==> config.mk <==
export PLATFORM = ihp-sg13g2
export DESIGN_NAME = csat_sweep_driver
export DESIGN_NICKNAME = d
export VERILOG_FILES = /design/src/rtl/csat_sweep_driver.sv
export SDC_FILE = /design/constraint.sdc
export NUM_CORES = 1
export LEC_CHECK = 0
export ABC_AREA = 0
export BUFFER_PORTS_ARGS = -buffer_cell sg13g2_buf_2
export CAP_MARGIN = 20
export CORE_UTILIZATION = 25
export CTS_BUF_LIST = sg13g2_buf_8 sg13g2_buf_16
export CTS_CLUSTER_SIZE = 4
export DETAILED_ROUTE_END_ITERATION = 8
export PLACE_DENSITY = 0.55
export RECOVER_POWER = 50
export SETUP_SLACK_MARGIN = 0.05
export SLEW_MARGIN = 20
export SYNTH_ARGS = -nofsm -noshare
export SYNTH_HDL_FRONTEND = slang
export SYNTH_SLANG_ARGS = --single-unit
==> constraint.sdc <==
create_clock -name clk -period 1.51 [get_ports clk]
set_input_delay 0 -clock clk [delete_from_list [all_inputs] [get_ports clk]]
set_output_delay 0 -clock clk [all_outputs]
set_load 0.01 [all_outputs]
==> src/rtl/csat_sweep_driver.sv <==
// Exhaustive assignment sweeper for one combinational CSAT benchmark netlist.
// Issues one candidate per cycle, aligns sat_in by LATENCY, reports the first hit or exhaustion.
module csat_sweep_driver #(
  parameter int NUM_VARS = 13,
  parameter int LATENCY  = 0
) (
  input  logic                clk,
  input  logic                rst_n,
  input  logic                start,
  input  logic                abort,
  output logic [NUM_VARS-1:0] assign_out,
  input  logic                sat_in,
  output logic                busy,
  output logic                result_valid,
  input  logic                result_ready,
  output logic                found,
  output logic [NUM_VARS-1:0] solution,
  output logic [NUM_VARS:0]   eval_count
);

  typedef enum logic [1:0] {S_IDLE, S_SWEEP, S_DRAIN, S_REPORT} state_t;

  localparam logic [NUM_VARS-1:0] ONE_A = {{(NUM_VARS-1){1'b0}}, 1'b1};
  localparam logic [NUM_VARS:0]   ONE_E = {{NUM_VARS{1'b0}}, 1'b1};

  state_t                         r_state, w_nstate;
  // Stage 0 is the candidate currently driven; stage LATENCY is the one whose sat_in is due now.
  logic [LATENCY:0]               r_vld_pipe;
  logic [LATENCY:0][NUM_VARS-1:0] r_cand_pipe;
  logic                           r_found;
  logic [NUM_VARS-1:0]            r_solution;
  logic [NUM_VARS:0]              r_eval;

  logic [NUM_VARS-1:0] w_nassign;
  logic                w_active, w_chk, w_hit, w_last, w_younger, w_clear, w_flush;

  assign w_active = (r_state == S_SWEEP) || (r_state == S_DRAIN);
  assign w_chk    = w_active && r_vld_pipe[LATENCY];
  assign w_hit    = w_chk && sat_in;
  assign w_last   = &r_cand_pipe[0];

  always_comb begin
    w_younger = 1'b0;
    for (int i = 0; i < LATENCY; i++) w_younger = w_younger | r_vld_pipe[i];
  end

  always_comb begin
    w_nstate  = r_state;
    w_nassign = r_cand_pipe[0];
    w_clear   = 1'b0;
    w_flush   = 1'b0;
    case (r_state)
      S_IDLE: if (start) begin
        w_nstate  = S_SWEEP;
        w_nassign = '0;
        w_clear   = 1'b1;
        w_flush   = 1'b1;
      end
      S_SWEEP: begin
        if (w_hit) begin
          w_nstate = S_REPORT;
          w_flush  = 1'b1;
        end else if (w_last) begin
          w_nstate = (LATENCY == 0) ? S_REPORT : S_DRAIN;
        end else begin
          w_nassign = r_cand_pipe[0] + ONE_A;
        end
      end
      S_DRAIN: begin
        if (w_hit) begin
          w_nstate = S_REPORT;
          w_flush  = 1'b1;
        end else if (!w_younger) begin
          w_nstate = S_REPORT;
        end
      end
      S_REPORT: if (result_ready) w_nstate = S_IDLE;
      default:  w_nstate = S_IDLE;
    endcase
    if (abort) begin
      w_nstate  = S_IDLE;
      w_nassign = r_cand_pipe[0];
      w_clear   = 1'b0;
      w_flush   = 1'b1;
    end
  end

  always_ff @(posedge clk or negedge rst_n) begin
    if (!rst_n) begin
      r_state     <= S_IDLE;
      r_vld_pipe  <= '0;
      r_cand_pipe <= '0;
      r_found     <= 1'b0;
      r_solution  <= '0;
      r_eval      <= '0;
    end else begin
      r_state        <= w_nstate;
      r_vld_pipe[0]  <= (w_nstate == S_SWEEP);
      r_cand_pipe[0] <= w_nassign;
      for (int i = 1; i <= LATENCY; i++) begin
        r_vld_pipe[i]  <= r_vld_pipe[i-1] & ~w_flush;
        r_cand_pipe[i] <= r_cand_pipe[i-1];
      end
      if (w_clear) begin
        r_found    <= 1'b0;
        r_solution <= '0;
        r_eval     <= '0;
      end else if (!abort) begin
        if (w_chk) r_eval <= r_eval + ONE_E;
        if (w_hit) begin
          r_found    <= 1'b1;
          r_solution <= r_cand_pipe[LATENCY];
        end
      end
    end
  end

  assign assign_out   = r_cand_pipe[0];
  assign busy         = w_active;
  assign result_valid = (r_state == S_REPORT);
  assign found        = r_found;
  assign solution     = r_solution;
  assign eval_count   = r_eval;

endmodule

=== Yosys cells after proc, flatten, opt, wreduce, memory -nomap -nowiden ===
Index checks and enable logic that the tools add are counted.

* Flip-flop bits (word level): 44
* Input bits: 6
* Output and inout bits: 43

* Add/sub/neg operators: 2
* Eq/ne operators: 8
* Muxes and demuxes: 22
* Bitwise gates (word level): 1
* Reduce and logical (&&, ||, !) cells: 11

{| class="wikitable"
|+ Operator list
! kind !! number
|-
| 13-bit two-way mux || 6
|-
| 14-bit two-way mux || 3
|-
| 13-bit case mux with 2 select lines || 1
|-
| 14-bit by 1-bit adder with 14-bit output, second input constant || 1
|-
| 13-bit by 1-bit adder with 13-bit output, second input constant || 1
|-
| 13-bit AND reduction || 1
|-
| 2-bit two-way mux || 5
|-
| 2-bit case mux with 4 select lines || 1
|-
| 1-bit two-way mux || 6
|-
| 2-bit != test, second input constant || 3
|-
| 2-bit nonzero test || 3
|-
| 5-bit AND reduction || 1
|-
| 2-bit by 1-bit == test with 1-bit output, second input constant || 2
|-
| 2-bit == test, second input constant || 2
|-
| 2-bit AND reduction || 2
|-
| 1-bit logical AND || 2
|-
| 2-bit zero test || 1
|-
| 2-bit by 1-bit != test with 1-bit output, second input constant || 1
|-
| 1-bit logical OR || 1
|-
| 1-bit inverter || 1
|}

=== Depth between registers and ports, before layout ===
Gate-level depths: netlist (run 1).

* Word-level depth: 8
* Gate-level depth with buffers: 6
* Gate-level depth less buffers: 4

=== Worst setup path after synthesis (run 1) ===
OpenSTA, ideal clock, no wires.

* Kind: register to register
* From: register r_state[0]
* To: register r_eval[13] (netlist: eval_count[13])
* Setup time: 0.127 ns
* Arrival: 1.165 ns
* Required time: 1.383 ns
* Setup slack: 0.218 ns
* Cell stages (with the launch flop): 6
* Path buffers: 1
* Clock period less this slack: 1.292 ns
* Cells stage by stage: dfrbpq_1 xor2_1 nand4_1 buf_4 or4_1 o21ai_1

* Longest elaborated chain between the ends: 5
* Elaborated cells between the ends (all ways): 11

{| class="wikitable"
|+ RTL lines
! item !! RTL line !! source
|-
| start, declared || 26 || <nowiki>state_t r_state, w_nstate;</nowiki>
|-
| start signal, assigned || 97 || <nowiki>r_state <= w_nstate;</nowiki>
|-
| 2-bit by 1-bit == test with 1-bit output or 2-bit == test (tied branches) || - ||
|-
| 1-bit logical OR (*) || 37 || <nowiki>assign w_active = (r_state == S_SWEEP) || (r_state == S_DRAIN);</nowiki>
|-
| named net busy || 13 || <nowiki>output logic busy,</nowiki>
|-
| 1-bit logical AND (*) || 38 || <nowiki>assign w_chk = w_active && r_vld_pipe[LATENCY];</nowiki>
|-
| 2-bit nonzero test (no source line) (*) || - ||
|-
| 2-bit AND reduction (no source line) (*) || - ||
|-
| end signal, assigned || 109 || <nowiki>if (w_chk) r_eval <= r_eval + ONE_E;</nowiki>
|-
| end, declared || 32 || <nowiki>logic [NUM_VARS:0] r_eval;</nowiki>
|}

Mark *: on every way through the listed nets, which the timed path passes. The rest lies on a longest branch.
A chain may end at the register's enable or synchronous reset.

=== Worst setup path after layout (run 1) ===
* From: register r_cand_pipe (netlist bit assign_out[0])
* To: register r_cand_pipe (netlist bit assign_out[11])

* Longest elaborated chain between the ends: 4
* Elaborated cells between the ends (all ways): 7

{| class="wikitable"
|+ RTL lines
! item !! RTL line !! source
|-
| start, declared || 29 || <nowiki>logic [LATENCY:0][NUM_VARS-1:0] r_cand_pipe;</nowiki>
|-
| start signal, assigned by index || 102 || <nowiki>r_cand_pipe[i] <= r_cand_pipe[i-1];</nowiki>
|-
| 13-bit by 1-bit adder with 13-bit output || 66 || <nowiki>w_nassign = r_cand_pipe[0] + ONE_A;</nowiki>
|-
| 13-bit two-way mux || 63 || <nowiki>end else if (w_last) begin</nowiki>
|-
| 13-bit two-way mux || 60 || <nowiki>if (w_hit) begin</nowiki>
|-
| 13-bit case mux with 2 select lines || 52 || <nowiki>case (r_state)</nowiki>
|}

Parallel ways exist; a longest one is shown, timed or not. The select of a mux whose other input is x is not followed.

==> results.yml, run 1 <==
synth:
  yosysSeqAreaShare: 0.5388
  syn_inst: 237
  synthTopCellsByArea: "dfrbpq_1, o21ai_1, nand3_1"
  synthTopCellsByCount: "dfrbpq_1, o21ai_1, nand3_1"
  ys_warn_count: 1
  synth_area_um2: 4001
  ys_ff_latch: 44
  syn_area_per_cell_um2: 16.88
  synth_cell_types: 24
  netlist.top_cell.by_area: "dfrbpq_1"
  synth_most_common_cell: "dfrbpq_1"
  synth_top_area_frac: 0.5388
  synth.net_count: 243
  ys.flop_type: "dfrbpq_1"
pwr:
  power_density_nw_per_um2: 535.3
  vdd_drop_max_uv: 12290
  power_leakage_nw: 699.6
cts:
  cts_resized: 0
  hold_buffers: 1
  clock_path_buffers: 2
  cts.sinks: 44
  htree_levels: 3
  cts_tree: "done"
  path_clk_slew_ps: 30
  cts_buffers: 9
  postCtsSetupBuffers: 0
  clk_latency_ps: 170
  root_buffer: "buf_8"
route:
  drtIter0Drc: 195
  metal4_wirelength_um: 63
  detail-route-antenna-nets: 0
  routedWlPerCell_um: 26.91
  via_count: 2020
  metal3_length_um: 4048
  drc: 0
  wirelength_um: 8503
  metal2_length_um: 4390
  viasPerCell: 6.392
  drt_first_pass_iters: 4
floorplan:
  num_tap_cells: 0
  start_util: 0.2541
  dieArea_um2: 26080
  std_cell_rows: 33
  core-area_um2: 15750
  ios: 49
  die_w_um: 161.5
  die_y_um: 161.5
timing:
  fanout_violations: 0
  fin_crit_sh: 0.8372
  finalMaxSlewViolations: 0
  min_period_ps: 1264
  slew_headroom: 0.9075
  finClkSkew_ps: 3.577
  setup_tns_ps: 0
  timing.hold.ws_ps: 44.49
  rsz0062_at_grt: "no"
  final_hold_viol_count: 0
  setup_viol_count_final: 0
  worst_pin_slew_ps: 232.0
  timing.fmax_ghz: 0.7910
worst_setup_path:
  critPathSlowestCell: "dfrbpq_1"
  crit_arrival_ps: 1320
  critPathCaptureType: "flip-flop"
  startpoint_type: "flip-flop"
  slowest_delay_ps: 250
  cp_max_fo: 7
  crit_required_ps: 1560
  crit_chain: "and4_1, buf_1, nand4_1, a221oi_1, o21ai_1"
  worstSetupPathType: "reg -> reg"
layout:
  nFillCells: 1086
  final_util: 0.3010
  multi_input_area_um2: 1657
  stdcell_area_um2: 4739
  finish.net_count: 320
  regArea_um2: 2156
  drive_gt1_frac: 0.06962
  antenna_cells: 0
  area_growth_pct: 18.46
placement:
  placed_area_um2: 4554
  port_buffers: 48
  dpl.hpwl_um: 6865
  gp_congestion: 0.4621
global_routing:
  antenna_found_initial: 0
  grt_pass1_vias: 2016
  grt_max_degree: 9
  grt_overflow: 0
  grt_use_total: 0.04555
  grt_pass1_wl_um: 13520
run:
  maxCapViolations: 0
outcome:
  status: "finished clean"
worst_hold_path:
  hold_path.class: "in -> reg"
-- report_power, final --
group | switching, mW | internal (mW)
logic | 0.0910 | 0.0491
registers | 0.0270 | 1.62
clock network | 0.300 | 0.446
total | 0.418 | 2.12
-- layer usage --
layer   GRT usage  share of wire  vias to the layer above
Metal1          -              -                     1062
Metal2     0.1129           0.52                      941
Metal3    0.07367           0.48                       17
Metal4          0         0.0074                        0
Metal5          0              0                        -
-- final cells by class --
type,count,area share
multi-input cells,164,0.3495
repair buffers,79,0.1279
clock buffers,9,0.04479
inverters,16,0.01838
flip-flops and latches,44,0.4548
clock inverters,4,0.004594
-- worst max-delay path: cells and delay by family, from the launching register on --
kind                   cells  cell delay, ps
AO/OA/AOI/OAI              2             290
buffers and inverters      1             160
flip-flops                 1             250
AND/OR/NAND/NOR            2             440
-- metrics by stage --
step | power [mW] | setup WS (ps) | cells
2_1_floorplan | 1.729 | 218.2 | 237
3_3_place_gp | 1.810 | 231.0 | 302
3_5_place_dp | 1.811 | 254.5 | 302
4_1_cts | 2.558 | 246.3 | 316
5_1_grt | 2.621 | 79.32 | 316
6_report | 2.537 | 245.8 | 316
-- flip-flops by register name, indices dropped and copies added, names as in the netlist --
signal,count
eval_count,14
assign_out,13
solution,13
r_state,2
found,1
r_vld_pipe,1
-- final timing paths --
path                                      startpoint                         end  slack (ps)  cells past startpoint
max                        assign_out[0]$_DFFE_PN0P_  assign_out[11]$_DFFE_PN0P_         250                      5
min                                     result_ready        r_state[0]$_DFF_PN0_          40                      3
max reg2reg                assign_out[0]$_DFFE_PN0P_  assign_out[11]$_DFFE_PN0P_         250                      5
min reg2reg                  solution[6]$_DFFE_PN0P_     solution[6]$_DFFE_PN0P_         290                      2
max in group asynchronous                      rst_n  assign_out[10]$_DFFE_PN0P_         880                      3
min in group asynchronous                      rst_n           found$_DFFE_PN0P_         120                      1
-- cell usage in the layout (no fill, tap or decap), types with 2 or more instances in the layout --
| cell | synthesis | layout |
|---|---|---|
| a21oi_1 | 11 | 11 |
| a221oi_1 | 11 | 11 |
| and2_1 | 8 | 8 |
| and4_1 | 5 | 5 |
| buf_1 | 12 | 65 |
| buf_2 | 0 | 13 |
| buf_8 | 0 | 9 |
| dfrbpq_1 | 44 | 44 |
| inv_1 | 16 | 20 |
| nand2_1 | 15 | 15 |
| nand3_1 | 27 | 27 |
| nand3b_1 | 2 | 2 |
| nand4_1 | 11 | 11 |
| nor2_1 | 10 | 10 |
| nor2b_1 | 4 | 4 |
| nor3_1 | 2 | 2 |
| o21ai_1 | 35 | 35 |
| or3_1 | 5 | 5 |
| or4_1 | 8 | 8 |
| xor2_1 | 5 | 5 |
-- logic make-up after synthesis --
| logic type | after synthesis | synth area share |
|---|---|---|
| XOR/XNOR | 6 | 0.02177 |
| flip-flops | 44 | 0.5388 |
| buffers and inverters | 29 | 0.04717 |
| AND/OR/NAND/NOR | 100 | 0.2449 |
| AO/OA/AOI/OAI | 58 | 0.1474 |
Note: power is estimated with default switching activity, not from simulation.
==> inputs of run 2 (changes only) <==
Settings changed: PLACE_DENSITY 0.55 to 0.56.
Clock period 1.51 ns to 1.1 ns, I/O delays scaled along.
==> run 2 against run 1 <==
Via count up 7.4%; sequential share of layout area down 4.6 points; hold slack worse by 1.9 ps; sequential power up 37%; register-to-register slack worse by 240 ps; fmax up 16%; routed wire length up 10%; clock power up 42%; flip-flop and latch count unchanged; largest power group unchanged; global-route usage up 0.24 points; cell count up 15%; critical path depth up 1.
==> results.yml, run 2 (synthesis results as in run 1) <==
outcome:
  status: "finished clean"
floorplan:
  die_w_um: 161.5
  ios: 49
  num_tap_cells: 0
  dieArea_um2: 26080
  start_util: 0.2541
  std_cell_rows: 33
  die_y_um: 161.5
  core-area_um2: 15750
layout:
  nFillCells: 1074
  antenna_cells: 0
  drive_gt1_frac: 0.2127
  fin_cells: 362
  finish.net_count: 363
  final_common_cell: "buf_1"
  layout_common_cells: "buf_1, buf_2, dfrbpq_1"
  stdcell_area_um2: 5303
  area_growth_pct: 32.56
  largest_register_ffs: 14
pwr:
  power_leakage_nw: 670.5
  power_density_nw_per_um2: 673.3
  power_mw: 3.571
  vdd_drop_max_uv: 15940
timing:
  setup_ws_ps: 8.190
  rsz0062_at_grt: "yes"
  fin_crit_sh: 0.9926
  slew_headroom: 0.9052
  finalMaxSlewViolations: 0
  final_hold_viol_count: 0
  timing.hold.ws_ps: 42.56
  timing.fmax_ghz: 0.9159
  fanout_violations: 0
  min_period_ps: 1092
  setup_viol_count_final: 0
  finClkSkew_ps: 4.731
  worst_pin_slew_ps: 237.8
route:
  wirelength_um: 9360
  drt_first_pass_iters: 4
  drc: 0
  drtIter0Drc: 174
  viasPerCell: 5.994
  via_count: 2170
  detail-route-antenna-nets: 0
  routedWlPerCell_um: 25.86
worst_setup_path:
  r2r-end: "assign_out[7]$_DFFE_PN0P_"
  crit_arrival_ps: 1140
  cp_max_fo: 6
  worstSetupPathType: "reg -> reg"
  reg2reg_slack_ps: 8
  timing.rr.start: "assign_out[1]$_DFFE_PN0P_"
  critPathCaptureType: "flip-flop"
  crit_required_ps: 1150
  startpoint_type: "flip-flop"
  reg2regPathDepth: 6
cts:
  htree_levels: 3
  path_clk_slew_ps: 30
  root_buffer: "buf_8"
  cts_buffers: 9
  clk_latency_ps: 180
  cts_tree: "done"
  cts.sinks: 44
  clock_path_buffers: 2
worst_hold_path:
  hp-start: "result_ready"
  whs_path_depth: 3
  hold_path.class: "in -> reg"
  worstHoldEndpoint: "r_state[0]$_DFF_PN0_"
placement:
  place_worst_setup_slack_ps: 15.32
  placed_cells: 324
  gp_congestion: 0.5025
  dpl.hpwl_um: 7092
  placed_area_um2: 4774
  port_buffers: 48
run:
  maxCapViolations: 0
global_routing:
  grt_pass1_wl_um: 14050
  grt_max_degree: 9
  grt_overflow: 0
  antenna_found_initial: 0
  grt_use_total: 0.04794
  grt_pass1_vias: 2176
[run 2: where the power goes]
part	internal (mW)	switching [mW]
logic	0.105	0.152
clock network	0.621	0.437
registers	2.23	0.0224
[run 2: worst max-delay path, cell delays in order, from the launching register on]
cell	delay [ps]
dfrbpq_2	210
and4_1	200
buf_8	90
buf_2	90
nand4_1	90
a221oi_1	190
o21ai_1	110
[run 2: layout make-up]
type | count | area (um2) | share of cell area
clock buffers | 9 | 212.3 | 0.04003
repair buffers | 122 | 1100 | 0.2073
flip-flops and latches | 44 | 2168 | 0.4088
clock inverters | 7 | 38.10 | 0.007184
inverters | 16 | 87.09 | 0.01642
multi-input cells | 164 | 1698 | 0.3202
[run 2: repair_timing]
item | in CTS | in global routing
resized for setup | 0 | 35
setup buffers | 7 | 13
endpoints found under the hold margin | 2 | 1
endpoints found under the setup margin | 17 | 38
hold buffers | 1 | 1
pin swaps | 5 | 26
[run 2: routing by layer]
layer   vias to the layer above  global-route usage  share of wire  wire length [um]
Metal2                      977              0.1212           0.55              5132
Metal4                        0                   0          0.024               229
Metal5                        -                   0              0                 0
Metal3                       43             0.07568           0.43              3999
Metal1                     1150                   -              -                 -
[run 2: how the worst max path moves through the flow]
stage | startpoint | endpoint | cells after the start
3_3_place_gp | eval_count[3]$_DFFE_PN0P_ | eval_count[7]$_DFFE_PN0P_ | 6
4_1_cts | r_vld_pipe$_DFF_PN0_ | eval_count[8]$_DFFE_PN0P_ | 6
6_report | assign_out[1]$_DFFE_PN0P_ | assign_out[7]$_DFFE_PN0P_ | 6
3_5_place_dp | eval_count[3]$_DFFE_PN0P_ | eval_count[8]$_DFFE_PN0P_ | 6
2_1_floorplan | r_state[0]$_DFF_PN0_ | eval_count[13]$_DFFE_PN0P_ | 5
5_1_grt | eval_count[3]$_DFFE_PN0P_ | eval_count[8]$_DFFE_PN0P_ | 6
[run 2: stage by stage]
stage                     utilization  TNS, ps
after floorplan                     -   -553.7
after global placement         0.3031        0
after detailed placement       0.3031        0
after CTS                      0.3234        0
after global routing           0.3368   -427.1
final                          0.3368        0
